Note: the PDK is modified. The flow below ran on IHP SG13G2 with a modified .lib file, in which the cells' delays, pin capacitances and power were randomly rescaled. The results are therefore not those of the original IHP SG13G2. The other PDK files (.lef, .gds, wire RC) are unchanged.

<file path="config.mk">
export PLATFORM = ihp-sg13g2
export DESIGN_NAME = present_msg_packer
export DESIGN_NICKNAME = d
export VERILOG_FILES = /design/src/rtl/present_msg_packer.sv
export SDC_FILE = /design/constraint.sdc
export NUM_CORES = 1
export LEC_CHECK = 0
export ABC_AREA = 1
export BUFFER_PORTS_ARGS = -buffer_cell sg13g2_buf_1
export CAP_MARGIN = 10
export CORE_ASPECT_RATIO = 1.25
export CORE_UTILIZATION = 53
export DETAILED_ROUTE_END_ITERATION = 10
export LIB_FILES = /design/modified/sg13g2_stdcell_typ_1p20V_25C.lib
export PLACE_DENSITY = 0.87
export SETUP_SLACK_MARGIN = 0.1
export SLEW_MARGIN = 0
export SYNTH_ARGS = -nofsm -noshare
export SYNTH_HDL_FRONTEND = slang
export SYNTH_SLANG_ARGS = --single-unit
</file>
<file path="constraint.sdc">
create_clock -name clk -period 5.55 [get_ports clk]
set_input_delay 0.8325 -clock clk [delete_from_list [all_inputs] [get_ports clk]]
set_output_delay 0.8325 -clock clk [all_outputs]
set_load 0.005 [all_outputs]
</file>
<file path="src/rtl/present_msg_packer.sv">
// Byte-stream to 128-bit message packer feeding the PRESENT cipher.
// Pads short messages and chains the IV from returned ciphertext.
module present_msg_packer #(
  parameter logic [7:0] PAD_BYTE = 8'h00
) (
  input  logic         clk,
  input  logic         rst,
  input  logic [7:0]   in_byte,
  input  logic         in_valid,
  input  logic         in_last,
  output logic         in_ready,
  input  logic [19:0]  key_in,
  input  logic [15:0]  iv_in,
  input  logic         iv_load,
  input  logic [127:0] ciphertext_in,
  output logic [127:0] plaintext,
  output logic [19:0]  key,
  output logic [15:0]  init_vec,
  output logic         msg_valid,
  input  logic         msg_ready,
  output logic [4:0]   pad_count
);

  typedef enum logic [1:0] {
    FILL,
    PAD,
    HOLD
  } state_t;

  state_t         state;
  state_t         state_nx;
  logic [3:0]     pos;
  logic [3:0]     pos_nx;
  logic [127:0]   pt_nx;
  logic [19:0]    key_nx;
  logic [15:0]    iv_nx;
  logic [4:0]     pad_nx;
  logic           valid_nx;
  logic [6:0]     slot;

  // slot pos lives at [127-8*pos -: 8], i.e. base 8*(15-pos)
  assign slot     = {~pos, 3'b000};
  assign in_ready = (state == FILL) && !rst;

  always_ff @(posedge clk or posedge rst) begin
    if (rst) begin
      state     <= FILL;
      pos       <= '0;
      plaintext <= '0;
      key       <= '0;
      init_vec  <= '0;
      pad_count <= '0;
      msg_valid <= 1'b0;
    end else begin
      state     <= state_nx;
      pos       <= pos_nx;
      plaintext <= pt_nx;
      key       <= key_nx;
      init_vec  <= iv_nx;
      pad_count <= pad_nx;
      msg_valid <= valid_nx;
    end
  end

  always_comb begin
    state_nx = state;
    pos_nx   = pos;
    pt_nx    = plaintext;
    key_nx   = key;
    iv_nx    = init_vec;
    pad_nx   = pad_count;
    valid_nx = msg_valid;
    unique case (state)
      FILL: begin
        if (in_valid) begin
          pt_nx[slot +: 8] = in_byte;
          if (pos == 4'd0) key_nx = key_in;
          if (pos == 4'd15) begin
            state_nx = HOLD;
            valid_nx = 1'b1;
            pad_nx   = '0;
          end else if (in_last) begin
            state_nx = PAD;
            pos_nx   = pos + 4'd1;
            pad_nx   = '0;
          end else begin
            pos_nx   = pos + 4'd1;
          end
        end
      end
      PAD: begin
        pt_nx[slot +: 8] = PAD_BYTE;
        pad_nx = pad_count + 5'd1;
        if (pos == 4'd15) begin
          state_nx = HOLD;
          valid_nx = 1'b1;
        end else begin
          pos_nx = pos + 4'd1;
        end
      end
      HOLD: begin
        if (msg_ready) begin
          state_nx = FILL;
          pos_nx   = '0;
          valid_nx = 1'b0;
          pad_nx   = '0;
          iv_nx    = ciphertext_in[15:0];
        end
      end
      default: begin
        state_nx = FILL;
        pos_nx   = '0;
        valid_nx = 1'b0;
      end
    endcase
    // software IV load overrides chaining
    if (iv_load) iv_nx = iv_in;
  end

endmodule
</file>
<file path="ihp-sg13g2_excerpts/config.mk">
# Excerpt of ihp-sg13g2/config.mk
# A value set with ?= is a default, which the design's own settings replace.
export DONT_USE_CELLS += \
sg13g2_lgcp_1 \
sg13g2_sighold \
sg13g2_slgcp_1 \
sg13g2_dfrbp_2
export IO_PLACER_V ?= Metal2
export IO_PLACER_H ?= Metal3
export CORE_MARGIN ?= 17.5
export PLACE_DENSITY ?= 0.65
export MIN_ROUTING_LAYER    ?= Metal2
export MAX_ROUTING_LAYER    ?= Metal5
</file>
<file path="ihp-sg13g2_excerpts/tech.lef">
# Excerpt of ihp-sg13g2/lef/sg13g2_tech.lef
LAYER Metal1
  TYPE ROUTING ;
  DIRECTION HORIZONTAL ;
  PITCH 0.42 ;
  WIDTH 0.16 ;
END Metal1
LAYER Metal2
  TYPE ROUTING ;
  DIRECTION VERTICAL ;
  PITCH 0.48 ;
  WIDTH 0.20 ;
END Metal2
LAYER Metal3
  TYPE ROUTING ;
  DIRECTION HORIZONTAL ;
  PITCH 0.42 ;
  WIDTH 0.20 ;
END Metal3
LAYER Metal4
  TYPE ROUTING ;
  DIRECTION VERTICAL ;
  PITCH 0.48 ;
  WIDTH 0.20 ;
END Metal4
LAYER Metal5
  TYPE ROUTING ;
  DIRECTION HORIZONTAL ;
  PITCH 0.42 ;
  WIDTH 0.20 ;
END Metal5
# Excerpt of ihp-sg13g2/lef/sg13g2_stdcell.lef
SITE CoreSite
  CLASS CORE ;
  SIZE 0.48 BY 3.78 ;
END CoreSite
</file>
<file path="ihp-sg13g2_excerpts/setRC.tcl">
# Excerpt of ihp-sg13g2/setRC.tcl
# Resistance in kohm and capacitance in pF, per um of wire. Final timing uses extracted values instead.
set_layer_rc -layer Metal2 -resistance 2.53519E-03 -capacitance 1.69121E-04
set_layer_rc -layer Metal3 -resistance 1.54329E-03 -capacitance 1.82832E-04
set_layer_rc -layer Metal4 -resistance 6.31424E-04 -capacitance 1.66454E-04
set_layer_rc -layer Metal5 -resistance 6.84051E-04 -capacitance 8.57431E-05
set_wire_rc -signal -resistance 2.07259E-03 -capacitance 1.73072E-04
set_wire_rc -clock -resistance 2.48603E-03 -capacitance 1.44812E-04
</file>
<file path="ihp-sg13g2_excerpts/modified/cells.lib">
/* modified .lib (not the original values) */
/* An excerpt, not the whole library; the values are the modified ones that the flow read. It holds,
   for a selection of cell families, the type with the most total area after synthesis (run 1). It
   also covers part of the worst setup path after synthesis (run 1). Some of that path's arcs have
   their delay table, with only the index points near the path's slews and loads. Further tables are
   examples, with their first few index points only. Everything else is left out. */
/* /design/modified/sg13g2_stdcell_typ_1p20V_25C.lib (modified) */
library (sg13g2_stdcell_typ_1p20V_25C) {
  delay_model : table_lookup;
  capacitive_load_unit (1,pf);
  leakage_power_unit : "1pW";
  time_unit : "1ns";
  voltage_unit : "1V";
  input_threshold_pct_fall : 50;
  input_threshold_pct_rise : 50;
  nom_voltage : 1.2;
  output_threshold_pct_fall : 50;
  output_threshold_pct_rise : 50;
  slew_lower_threshold_pct_fall : 20;
  slew_lower_threshold_pct_rise : 20;
  slew_upper_threshold_pct_fall : 80;
  slew_upper_threshold_pct_rise : 80;
  power_lut_template (POWER_7x7ds1) {
    variable_1 : input_transition_time;
    variable_2 : total_output_net_capacitance;
  }
  lu_table_template (TIMING_DELAY_7x7ds1) {
    variable_1 : input_net_transition;
    variable_2 : total_output_net_capacitance;
  }
  power_lut_template (passive_POWER_7x1ds1) {
    variable_1 : input_transition_time;
  }
  cell (sg13g2_a21oi_1) {
    area : 9.072;
    cell_leakage_power : 104.174;
    pin (Y) {
      direction : "output";
      function : "!((A1*A2)+B1)";
      timing () {
        related_pin : "A1";
        timing_sense : negative_unate;
        timing_type : combinational;
        cell_rise (TIMING_DELAY_7x7ds1) {
          index_1 ("0.0186, 0.0966, 0.174");
          index_2 ("0.001, 0.0234");
          values ( \
            "0.0318989, 0.121518", \
            "0.0494005, 0.14359", \
            "0.0589809, 0.162147" \
          );
        }
      }
    }
    pin (A1) {
      direction : "input";
      capacitance : 0.0036167;
    }
    pin (A2) {
      direction : "input";
      capacitance : 0.00365939;
    }
    pin (B1) {
      direction : "input";
      capacitance : 0.00345395;
    }
  }
  cell (sg13g2_buf_1) {
    area : 7.2576;
    cell_leakage_power : 131.277;
    pin (X) {
      direction : "output";
      function : "A";
      timing () {
        related_pin : "A";
        timing_sense : positive_unate;
        timing_type : combinational;
        cell_rise (TIMING_DELAY_7x7ds1) {
          index_1 ("0.0186, 0.0966, 0.174");
          index_2 ("0.001, 0.0234");
          values ( \
            "0.0437368, 0.101477", \
            "0.0730174, 0.131321", \
            "0.0913334, 0.150286" \
          );
        }
      }
    }
    pin (A) {
      direction : "input";
      capacitance : 0.0027387;
    }
  }
  cell (sg13g2_dfrbpq_1) {
    area : 48.9888;
    cell_leakage_power : 587.093;
    pin (Q) {
      direction : "output";
      function : "IQ";
      timing () {
        related_pin : "CLK";
        timing_sense : non_unate;
        timing_type : rising_edge;
        cell_rise (TIMING_DELAY_7x7ds1) {
          index_1 ("0.0186, 0.0966, 0.174");
          index_2 ("0.001, 0.0234");
          values ( \
            "0.117234, 0.166167", \
            "0.145412, 0.194776", \
            "0.164664, 0.213938" \
          );
        }
      }
    }
    pin (CLK) {
      direction : "input";
      capacitance : 0.00240962;
      internal_power () {
        rise_power (passive_POWER_7x1ds1) {
          index_1 ("0.0186, 0.0966, 0.174");
          values ( \
            "0.00972118, 0.00938124, 0.00940447" \
          );
        }
      }
    }
    pin (D) {
      direction : "input";
      capacitance : 0.00123507;
    }
    pin (RESET_B) {
      direction : "input";
      capacitance : 0.00442539;
    }
    ff (IQ,IQN) {
      clear : "RESET_B'";
      clocked_on : "CLK";
      next_state : "D";
    }
  }
  cell (sg13g2_inv_1) {
    area : 5.4432;
    cell_leakage_power : 66.1534;
    pin (Y) {
      direction : "output";
      function : "!(A)";
      timing () {
        related_pin : "A";
        timing_sense : negative_unate;
        timing_type : combinational;
        cell_rise (TIMING_DELAY_7x7ds1) {
          index_1 ("0.0186, 0.0966, 0.174");
          index_2 ("0.001, 0.0234, 0.039");
          values ( \
            "0.0146009, 0.0602768, 0.0909773", \
            "0.0282817, 0.0904391, 0.122363", \
            "0.0351161, 0.114331, 0.149978" \
          );
        }
      }
    }
    pin (A) {
      direction : "input";
      capacitance : 0.00252336;
    }
  }
  cell (sg13g2_nand2_1) {
    area : 7.2576;
    cell_leakage_power : 129.181;
    pin (Y) {
      direction : "output";
      function : "!(A*B)";
      timing () {
        related_pin : "A";
        timing_sense : negative_unate;
        timing_type : combinational;
        cell_rise (TIMING_DELAY_7x7ds1) {
          index_1 ("0.0186, 0.0966, 0.174");
          index_2 ("0.001, 0.0234, 0.039");
          values ( \
            "0.0149939, 0.0573278, 0.0858634", \
            "0.0288457, 0.0854786, 0.115032", \
            "0.0357583, 0.107783, 0.140866" \
          );
        }
      }
      internal_power () {
        related_pin : "B";
        rise_power (POWER_7x7ds1) {
          index_1 ("0.0186, 0.0966, 0.174");
          index_2 ("0.001, 0.0234");
          values ( \
            "0.00143861, 0.00154742", \
            "0.00132611, 0.00144703", \
            "0.0014119, 0.00140155" \
          );
        }
      }
    }
    pin (A) {
      direction : "input";
      capacitance : 0.00268391;
    }
    pin (B) {
      direction : "input";
      capacitance : 0.00276965;
    }
  }
  cell (sg13g2_nor2_1) {
    area : 7.2576;
    cell_leakage_power : 65.5096;
    pin (Y) {
      direction : "output";
      function : "!(A+B)";
      internal_power () {
        related_pin : "B";
        rise_power (POWER_7x7ds1) {
          index_1 ("0.0186, 0.0966");
          index_2 ("0.001, 0.0234");
          values ( \
            "0.00203968, 0.00242118", \
            "0.00196351, 0.00218989" \
          );
        }
      }
    }
    pin (A) {
      direction : "input";
      capacitance : 0.00349678;
    }
    pin (B) {
      direction : "input";
      capacitance : 0.00335692;
    }
  }
  cell (sg13g2_nor3_1) {
    area : 9.072;
    pin (Y) {
      direction : "output";
      function : "!(A+B+C)";
      timing () {
        related_pin : "C";
        timing_sense : negative_unate;
        timing_type : combinational;
        cell_rise (TIMING_DELAY_7x7ds1) {
          index_1 ("0.0186, 0.0966, 0.174");
          index_2 ("0.001, 0.0234");
          values ( \
            "0.0351808, 0.163778", \
            "0.0511539, 0.182605", \
            "0.0616945, 0.202014" \
          );
        }
      }
    }
    pin (A) {
      direction : "input";
      capacitance : 0.00346263;
    }
    pin (B) {
      direction : "input";
      capacitance : 0.0034756;
    }
    pin (C) {
      direction : "input";
      capacitance : 0.00333357;
    }
  }
  cell (sg13g2_o21ai_1) {
    area : 9.072;
    cell_leakage_power : 169.698;
    pin (Y) {
      direction : "output";
      function : "!((A1+A2)*B1)";
      timing () {
        related_pin : "A1";
        timing_sense : negative_unate;
        timing_type : combinational;
        cell_rise (TIMING_DELAY_7x7ds1) {
          index_1 ("0.0186, 0.0966");
          index_2 ("0.001, 0.0234, 0.039");
          values ( \
            "0.0554784, 0.18561, 0.274717", \
            "0.0791391, 0.212507, 0.301848" \
          );
        }
      }
    }
    pin (A1) {
      direction : "input";
      capacitance : 0.00394471;
    }
    pin (A2) {
      direction : "input";
      capacitance : 0.0039085;
    }
    pin (B1) {
      direction : "input";
      capacitance : 0.00375527;
    }
  }
  cell (sg13g2_xor2_1) {
    area : 14.5152;
    cell_leakage_power : 157.094;
    pin (X) {
      direction : "output";
      function : "(A^B)";
      timing () {
        related_pin : "A";
        timing_sense : non_unate;
        timing_type : combinational;
        cell_rise (TIMING_DELAY_7x7ds1) {
          index_1 ("0.0186, 0.0966, 0.174");
          index_2 ("0.001, 0.0234");
          values ( \
            "0.0375848, 0.122027", \
            "0.0558973, 0.143211", \
            "0.067104, 0.161043" \
          );
        }
      }
    }
    pin (A) {
      direction : "input";
      capacitance : 0.0064347;
    }
    pin (B) {
      direction : "input";
      capacitance : 0.00575188;
    }
  }
}
</file>
Results with the modified .lib:
# Cells and area after synthesis (run 1), for the excerpt's cell types
# synth_cells_by_type
cell	count	total_area_um2
dfrbpq_1	176	8622.0
nand2_1	308	2235.3
nor2_1	79	573.4
a21oi_1	59	535.2
o21ai_1	46	417.3
inv_1	72	391.9
buf_1	15	108.9
nor3_1	3	27.2
xor2_1	1	14.5
types not in the excerpt (13)	101	1054.2
all cells	860	13980.0

# Worst setup path after synthesis (run 1), arc by arc
# Ideal clock, no wire load.
# synth_launch
path_type	input to output
port_arrival_ns	0.8325
# synth_path_arcs
cell	arc	edge_in_out	input_slew_ns	load_pF	cell_delay_ns	out_arrival_ns
nor3_1	C->Y	fall->rise	0.0000	0.0050	0.0542	0.8867
# synth_path_end
arrival_time_ns	0.8867
required_ns	4.7175
setup_slack_ns	3.8308

Results with the modified .lib:
==> flow_summary.yaml, run 1 <==
status:
  status: "finished with violations"
  violations: "fanout limit"
placed_design:
  io_buffers: 236
  globalplace.congestion: 0.591
  post-place-ws_ns: 3.67
  dpl.hpwl_um: 23200
power_and_ir_drop:
  swShare: 0.297
  max-vdd-ir-drop_mv: 6.83
  p_clk_frac: 0.227
  power_frac_seq: 0.562
  p_sw_mw: 1.19
  intPower_mw: 2.81
  p_comb_frac: 0.211
  power_density_mw_per_mm2: 230
  leakagePower_nw: 833
clock_tree:
  cts_tree: "built"
  cts_buffers: 49
  cts_root_buf: "buf_8"
  clock-sinks: 176
  post-cts-setup-buffer-count: 0
  clk_latency_ns: 0.35
  htreeDepth: 5
  clkSlewWorstSetupHoldPaths_ns: 0.02
  cts.path.max_buffers: 3
  post_cts_resize_count: 0
  ctsHoldBuffers: 0
logic_synthesis:
  ys_seq_elements: 176
  synth_ff_type: "dfrbpq_1"
  yosys.area.top_type_share: 0.617
  yosys-top-cells-count: "nand2_1 (308), dfrbpq_1 (176), nor2_1 (79)"
  syn_area_mm2: 0.0140
  synth.most_common_cell: "nand2_1"
  yosys-top-cells-area: "dfrbpq_1 (62%), nand2_1 (16%), nor2_1 (4.1%)"
  yosys.area.top_type: "dfrbpq_1"
  synth_warnings: 1
  synth_seq_area_share: 0.617
  synth_cell_type_count: 22
  syn_area_per_cell_um2: 16.3
  syn_inst: 860
  syn_nets: 1038
die:
  num_rows: 47
  die_area_mm2: 0.0390
  fp.dieH_um: 217
  core_area_mm2: 0.0258
  initial_utilization: 0.543
  fp.dieW_um: 180
  ios: 349
  tap_cells: 0
timing:
  finalHoldViolations: 0
  drv_fanout: 1
  finalSetupTns_ns: 0
  relSlewSlack: 0.893
  fin_crit_sh: 0.338
  rsz0062_at_grt: "false"
  setup_slack_ns: 3.68
  clock.fmax_mhz: 533
  tightestPinTransition_ns: 0.268
  setup_violations: 0
  slew_violations: 0
  period_needed_ns: 1.87
  fin_worst_skew_ns: 0.0171
global_route:
  antenna_found_initial: 0
  grt_pass1_vias: 6652
  grt_overflow_total: 0
  grt_use_total: 0.103
  grt_start_max_net_pins: 17
  grt_pass1_wl_um: 46200
cells_and_area:
  n_antenna_cell: 0
  drive_gt1_frac: 0.0645
  syn2layout_area_growth_pct: 24.5
  num-fill-cells: 1223
  fin_nets: 1357
  fin_util: 0.676
critical_path:
  rrSetupSlack_ns: 4.38
  worstSetupEndpoint: "in_ready"
  cp-startpoint: "rst"
  r2r_end: "key[8]"
  critPathKind: "input port to output port"
  required_ns: 4.72
  crit_fanout: 2
  reg2reg_depth: 7
  cp-end-kind: "output port"
  path_cells: "buf_1 -> nor3_1 -> buf_1"
  critical_path.slowest_cell: "buf_1"
  cpMostUsedCell: "buf_1"
  cp-start-kind: "input port"
  arrival_ns: 1.04
  critical-path-max-stage-delay_ns: 0.08
  r2r_start: "pos[0]"
detailed_routing:
  wl_metal4_um: 1150
  drt_wl_total_um: 30100
  drcViolationCount: 0
  ant_nets: 0
  route.metal3.wl_um: 13300
  drt_iter0_markers: 350
  vias_per_cell: 5.53
  drt-wirelength-per-cell_um: 25.2
  vias: 6592
  drtPass1Iterations: 4
  wl_metal2_um: 15600
run:
  drv_cap: 0
hold_path:
  hold_path.class: "flop to flop"
==> cell usage in the layout, fill, tap and decap left out <==
cell type,instances
nor3_1,3
buf_8,33
inv_4,7
buf_16,16
inv_2,4
nor3_2,3
nand3_1,31
nand4_1,1
nor2b_1,20
nor2_1,79
nand2_2,5
nand2b_1,4
inv_1,88
a21oi_2,1
nand2_1,308
buf_1,300
o21ai_1,46
xor2_1,1
dfrbpq_1,176
nor2_2,8
a21oi_1,59
==> area by class of cell <==
class	instances	area, um2	area share
clock buffers	49	1500	0.0864
clock inverters	16	87.1	0.00500
repair buffers	300	2180	0.125
inverters	83	497	0.0286
flip-flops and latches	176	8620	0.495
multi-input cells	569	4520	0.260
==> power by group through the flow <==
stage                     combinational, mW  sequential [mW]  clock, mW
after CTS                             0.863             2.25      0.919
after floorplan                       0.476             2.23          0
after global routing                  0.974             2.28      0.975
after detailed placement              0.852             2.26          0
final                                 0.845             2.25      0.908
after global placement                0.822             2.24          0
==> sequential cells by signal (all words and copies together) (netlist names) <==
signal     count
init_vec      16
key           20
msg_valid      1
pad_count      5
plaintext    128
pos            4
state          2
==> metal layers <==
metal,global-route usage,share of wire,vias up
Metal1,-,-,3464
Metal2,0.257,0.52,2964
Metal3,0.162,0.44,164
Metal4,0.00342,0.038,0
Metal5,0,0,-
==> cell families (layout without fill, tap and decap cells) <==
kind of cell,after synthesis,count (layout),share of synthesized area
flops,176,176,0.617
simple gates,462,462,0.253
xor+xnor,1,1,0.00104
compound gates,106,106,0.0692
buf+inv,115,448,0.0601
==> metrics by stage <==
step	power (mW)	cell area, um2	instances	hold WS, ns
2_1_floorplan	2.71	14000	860	0.190
3_3_place_gp	3.07	15800	1128	0.192
3_5_place_dp	3.11	15800	1128	0.194
4_1_cts	4.03	17400	1193	0.200
5_1_grt	4.23	17400	1193	0.207
6_report	4.00	17400	1193	0.198
==> worst min path at each step <==
stage                     cells after the start  slack [ns]             to     startpoint
final                                         2        0.20  plaintext[79]  plaintext[79]
after global routing                          2        0.21  plaintext[98]  plaintext[98]
after floorplan                               2        0.19  plaintext[24]  plaintext[24]
after CTS                                     2        0.20  plaintext[79]  plaintext[79]
after detailed placement                      2        0.19  plaintext[79]  plaintext[79]
after global placement                        2        0.19  plaintext[79]  plaintext[79]
==> worst max-delay path: cells and delay by family <==
family,cells,cell delay [ns]
simple gates,1,0.07
buf+inv,2,0.13
(Power assumes the default switching activity.)
==> inputs of run 2 (changes only) <==
--- a/config.mk
+++ b/config.mk
@@ -9,10 +9,10 @@
 export BUFFER_PORTS_ARGS = -buffer_cell sg13g2_buf_1
 export CAP_MARGIN = 10
 export CORE_ASPECT_RATIO = 1.25
-export CORE_UTILIZATION = 53
+export CORE_UTILIZATION = 49
 export DETAILED_ROUTE_END_ITERATION = 10
 export LIB_FILES = /design/modified/sg13g2_stdcell_typ_1p20V_25C.lib
-export PLACE_DENSITY = 0.87
+export PLACE_DENSITY = 0.82
 export SETUP_SLACK_MARGIN = 0.1
 export SLEW_MARGIN = 0
 export SYNTH_ARGS = -nofsm -noshare
==> constraint.sdc (replaced) <==
create_clock -name clk -period 2 [get_ports clk]
set_input_delay 0.3 -clock clk [delete_from_list [all_inputs] [get_ports clk]]
set_output_delay 0.3 -clock clk [all_outputs]
set_load 0.005 [all_outputs]
Results with the modified .lib:
==> flow_summary.yaml, run 2 (synthesized netlist as in run 1, its figures left out) <==
status:
  status: "finished with violations"
  violations: "fanout limit"
clock_tree:
  post-cts-setup-buffer-count: 0
  clk_latency_ns: 0.34
  clock-sinks: 176
  cts.path.max_buffers: 3
  ctsHoldBuffers: 0
  cts_root_buf: "buf_8"
  htreeDepth: 5
  post_cts_resize_count: 0
  clkSlewWorstSetupHoldPaths_ns: 0.02
  cts_tree: "built"
  cts_buffers: 49
detailed_routing:
  top_layer: "Metal4"
  vias: 6561
  drt_wl_total_um: 30700
  wl_metal2_um: 15900
  drt_iter0_markers: 251
  wl_metal4_um: 1570
  route.metal3.wl_um: 13100
  drt-wirelength-per-cell_um: 25.7
  drtPass1Iterations: 4
  vias_per_cell: 5.49
  drcViolationCount: 0
  ant_nets: 0
placed_design:
  globalplace.congestion: 0.573
  post-place-ws_ns: 0.818
  dpl.hpwl_um: 23800
  io_buffers: 236
critical_path:
  cp-start-kind: "flop"
  required_ns: 2.24
  critical-path-max-stage-delay_ns: 0.27
  critPathKind: "flop to flop"
  critical_path.slowest_cell: "nand4_1"
  cp-end-kind: "flop"
  cpLargestDelayFamily: "simple AND/OR/NAND/NOR gates"
  path_cells: "inv_1 -> nand2_1 -> nor2_1 -> nand4_1 -> buf_1 -> buf_1 -> o21ai_1"
  crit_buf_inv: 3
  arrival_ns: 1.42
  crit_fanout: 8
  cpMostUsedCell: "buf_1"
timing:
  setup_violations: 0
  period_needed_ns: 1.19
  drv_fanout: 1
  setup_slack_ns: 0.814
  whs_ns: 0.0957
  relSlewSlack: 0.890
  finalSetupTns_ns: 0
  fin_worst_skew_ns: 0.00960
  slew_violations: 0
  finalHoldViolations: 0
  rsz0062_at_grt: "false"
  tightestPinTransition_ns: 0.275
  fin_crit_sh: 0.593
  clock.fmax_mhz: 843
die:
  core_area_mm2: 0.0279
  tap_cells: 0
  fp.dieH_um: 224
  fp.dieW_um: 186
  num_rows: 49
  ios: 349
  initial_utilization: 0.501
  die_area_mm2: 0.0417
global_route:
  grt_pass1_vias: 6624
  grt_pass1_wl_um: 46800
  grt_start_max_net_pins: 17
  grt_use_total: 0.0973
  grt_overflow_total: 0
  antenna_found_initial: 0
cells_and_area:
  largest_reg_flops: 128
  final_cell_mix: "nand2_1 (308), buf_1 (301), dfrbpq_1 (176)"
  layout_commonest_cell: "nand2_1"
  drive_gt1_frac: 0.0661
  reg.largest.list: "plaintext (128), key (20), init_vec (16)"
  fin_nets: 1359
  n_antenna_cell: 0
  num-fill-cells: 1400
  regMostFlops: "plaintext"
  syn2layout_area_growth_pct: 24.6
hold_path:
  hold_path.class: "input port to flop"
power_and_ir_drop:
  leakagePower_nw: 1020
  power_density_mw_per_mm2: 637
  max-vdd-ir-drop_mv: 16.3
  power.total_mw: 11.1
run:
  drv_cap: 0
-- run 2: cell count changes in the layout (fill, tap and decap cells not counted), sizes merged --
cell	change
buf	+2
-- run 2: cell type report --
type	count	area, um2	area share
Sequential cell	176	8620	0.495
Multi-Input combinational cell	569	4520	0.259
Timing Repair Buffer	302	2190	0.126
Clock buffer	49	1500	0.0863
Inverter	83	499	0.0286
Clock inverter	16	87.1	0.00500
-- run 2: final timing paths --
kind | startpoint | endpoint | slack (ns) | depth (start not counted)
max | pos[1] | key[9] | 0.81 | 7
min | key_in[4] | key[4] | 0.1 | 3
min reg2reg | plaintext[16] | plaintext[16] | 0.20 | 2
max in group asynchronous | rst | init_vec[4] | 1.21 | 5
max reg2reg | pos[1] | key[9] | 0.81 | 7
min in group asynchronous | rst | plaintext[3] | 0.20 | 2
-- run 2: metal layers --
metal,global-route usage,up-vias
Metal1,-,3478
Metal2,0.244,2922
Metal3,0.149,161
Metal4,0.00362,0
Metal5,0,-
-- run 2: tightest hold or removal path: stages --
cell and delay (ns):
buf_1 0.04, inv_1 0.02, o21ai_1 0.04
-- run 2: where the power goes --
group          switching [mW]  total [mW]  internal, mW
Clock                    1.15        2.52          1.37
Combinational            1.68        2.35         0.665
Sequential              0.466        6.23          5.77
-- run 2: stage by stage --
step | util | cell area (um2) | instances
final | 0.624 | 17400 | 1195
after CTS | 0.624 | 17400 | 1195
after global placement | 0.567 | 15800 | 1130
after global routing | 0.624 | 17400 | 1195
after detailed placement | 0.567 | 15800 | 1130
after floorplan | - | 14000 | 860
==> inputs of run 3 (changes only) <==
--- a/config.mk
+++ b/config.mk
@@ -5,7 +5,7 @@
 export SDC_FILE = /design/constraint.sdc
 export NUM_CORES = 1
 export LEC_CHECK = 0
-export ABC_AREA = 1
+export ABC_AREA = 0
 export BUFFER_PORTS_ARGS = -buffer_cell sg13g2_buf_1
 export CAP_MARGIN = 10
 export CORE_ASPECT_RATIO = 1.25
==> constraint.sdc (replaced) <==
create_clock -name clk -period 1.1 [get_ports clk]
set_input_delay 0.165 -clock clk [delete_from_list [all_inputs] [get_ports clk]]
set_output_delay 0.165 -clock clk [all_outputs]
set_load 0.005 [all_outputs]
Results with the modified .lib:
==> flow_summary.yaml, run 3 <==
logic_synthesis:
  synth_warnings: 1
  syn_area_per_cell_um2: 24.9
  synth_seq_area_share: 0.635
  yosys-top-cells-area: "dfrbpq_1 (64%), mux2_1 (20%), buf_8 (2.1%)"
  syn_area_mm2: 0.0136
  syn_inst: 545
  synth_cell_type_count: 29
  synth.most_common_cell: "dfrbpq_1"
  syn_nets: 723
  yosys.area.top_type_share: 0.635
  synth_ff_type: "dfrbpq_1"
  ys_seq_elements: 176
  yosys-top-cells-count: "dfrbpq_1 (176), mux2_1 (148), nor2b_1 (27)"
  yosys.area.top_type: "dfrbpq_1"
die:
  die_area_mm2: 0.0406
  initial_utilization: 0.504
  fp.dieW_um: 184
  core_area_mm2: 0.0269
  tap_cells: 0
  num_rows: 48
  ios: 349
  fp.dieH_um: 221
cells_and_area:
  multi_input_area_mm2: 0.00427
  largest_reg_flops: 128
  num-fill-cells: 1142
  n_antenna_cell: 0
  regMostFlops: "plaintext"
  layout_commonest_cell: "buf_1"
  ff_latch_area_mm2: 0.00862
  reg.largest.list: "plaintext (128), key (20), init_vec (16)"
  fin_nets: 1095
  syn2layout_area_growth_pct: 30.5
  final_cell_mix: "buf_1 (292), dfrbpq_1 (175), mux2_1 (148)"
  fin_util: 0.658
  drive_gt1_frac: 0.102
power_and_ir_drop:
  power_frac_seq: 0.548
  p_comb_frac: 0.229
  p_clk_frac: 0.223
  power_density_mw_per_mm2: 1170
  leakagePower_nw: 964
  intPower_mw: 15.2
  p_sw_mw: 5.57
  swShare: 0.269
  max-vdd-ir-drop_mv: 15.5
  power.total_mw: 20.7
detailed_routing:
  ant_nets: 0
  drt_wl_total_um: 30900
  vias_per_cell: 5.82
  drtPass1Iterations: 4
  vias: 5416
  drt_iter0_markers: 351
  drt-wirelength-per-cell_um: 33.2
  drcViolationCount: 0
status:
  status: "finished with violations"
  violations: "fanout limit"
timing:
  finalHoldViolations: 0
  clock.fmax_mhz: 1030
  tightestPinTransition_ns: 0.353
  fin_worst_skew_ns: 0.0103
  finalSetupTns_ns: 0
  relSlewSlack: 0.859
  rsz0062_at_grt: "false"
  period_needed_ns: 0.968
  setup_slack_ns: 0.132
  fin_crit_sh: 0.880
  slew_violations: 0
  setup_violations: 0
  drv_fanout: 1
clock_tree:
  clock-sinks: 176
  cts.path.max_buffers: 3
  cts_buffers: 49
  clkSlewWorstSetupHoldPaths_ns: 0.02
  htreeDepth: 5
  cts_tree: "built"
  cts_root_buf: "buf_8"
  clk_latency_ns: 0.35
hold_path:
  hold_path_end: "init_vec[15]"
  hold_path.class: "input port to flop"
  hold_depth: 3
  worstHoldStart: "iv_in[15]"
run:
  drv_cap: 0
critical_path:
  r2r_start: "state[1]"
  critical-path-max-stage-delay_ns: 0.29
  rrSetupSlack_ns: 0.13
  arrival_ns: 1.23
  reg2reg_depth: 4
  r2r_end: "plaintext[93]"
  critical_path.slowest_cell: "or4_2"
  required_ns: 1.36
  cp-start-kind: "flop"
  cp-end-kind: "flop"
  critPathKind: "flop to flop"
  path_cells: "buf_2 -> or4_2 -> nor2_2 -> mux2_1"
  crit_fanout: 8
global_route:
  grt_overflow_total: 0
  antenna_found_initial: 0
  grt_pass1_vias: 5756
  grt_start_max_net_pins: 17
  grt_use_total: 0.100
  grt_pass1_wl_um: 44900
placed_design:
  post-place-ws_ns: 0.0742
  dpl.hpwl_um: 22000
  globalplace.congestion: 0.620
  io_buffers: 236
[run 3: cell types whose count changed after synthesis, sizes merged, moves of 3 or more]
cell and change:
nor3 +3, nand3 -29, and2 +18, buf +13
a21o +7, nor2 -71, nor2b +8, a21oi -38
nand2 -285, inv -76, o21ai -24, mux2 +148
[run 3: repair_timing]
item                                   4_1_cts  5_1_grt
setup endpoints to repair                    1       12
setup buffers                                4        1
pin swaps                                    0        1
hold buffers                                45        1
endpoints found under the hold margin       36        1
gates resized for setup                      5        4
[run 3: routing by layer]
layer	vias to the layer above	wire length, um	GRT usage
Metal1	2782	-	-
Metal2	2457	15900	0.250
Metal3	173	13900	0.157
Metal4	4	1180	0.00464
Metal5	-	10	0
[run 3: logic make-up after synthesis]
logic type,synth area share
DFF,0.635
buffers and inverters,0.0505
muxes,0.198
and+or+nand+nor,0.0763
AOI/OAI and AO/OA,0.0401
[run 3: layout make-up]
class / instances / share of cell area
Sequential cell: 176 / 0.487
Multi-Input combinational cell: 317 / 0.241
Timing Repair Buffer: 366 / 0.180
Clock buffer: 49 / 0.0849
Clock inverter: 16 / 0.00492
Inverter: 7 / 0.00246
[run 3: worst max path at each step]
stage               cells past startpoint            end     start  slack, ns
floorplan                               5  plaintext[26]  state[1]       0.26
global placement                        5  plaintext[90]  in_valid       0.08
detailed placement                      5  plaintext[93]  in_valid       0.07
CTS                                     4       in_ready  state[1]       0.13
global route                            5   plaintext[2]    pos[1]       0.11
finish                                  4  plaintext[93]  state[1]       0.13
[run 3: power groups by stage]
stage | logic (mW) | clock network [mW] | registers, mW
after floorplan | 3.04 | 0 | 11.2
after detailed placement | 4.65 | 0 | 11.4
after global routing | 5.24 | 4.92 | 11.5
after CTS | 4.76 | 4.68 | 11.4
final | 4.75 | 4.64 | 11.4
after global placement | 4.52 | 0 | 11.4
[run 3: worst max-delay path: cells and delay by family, from the launching register on]
family,cells,cell delay [ns]
and+or+nand+nor,2,0.49
DFF,1,0.14
muxes,1,0.18
buffers and inverters,1,0.08
[run 3: metrics by stage]
stage | hold slack, ns | cells | area, um2
after global placement | 0.202 | 813 | 15300
after CTS | 0.000666 | 929 | 17700
after detailed placement | 0.204 | 815 | 15300
final | 0.0274 | 931 | 17700
after floorplan | 0.197 | 545 | 13600
after global routing | 0.00197 | 931 | 17700
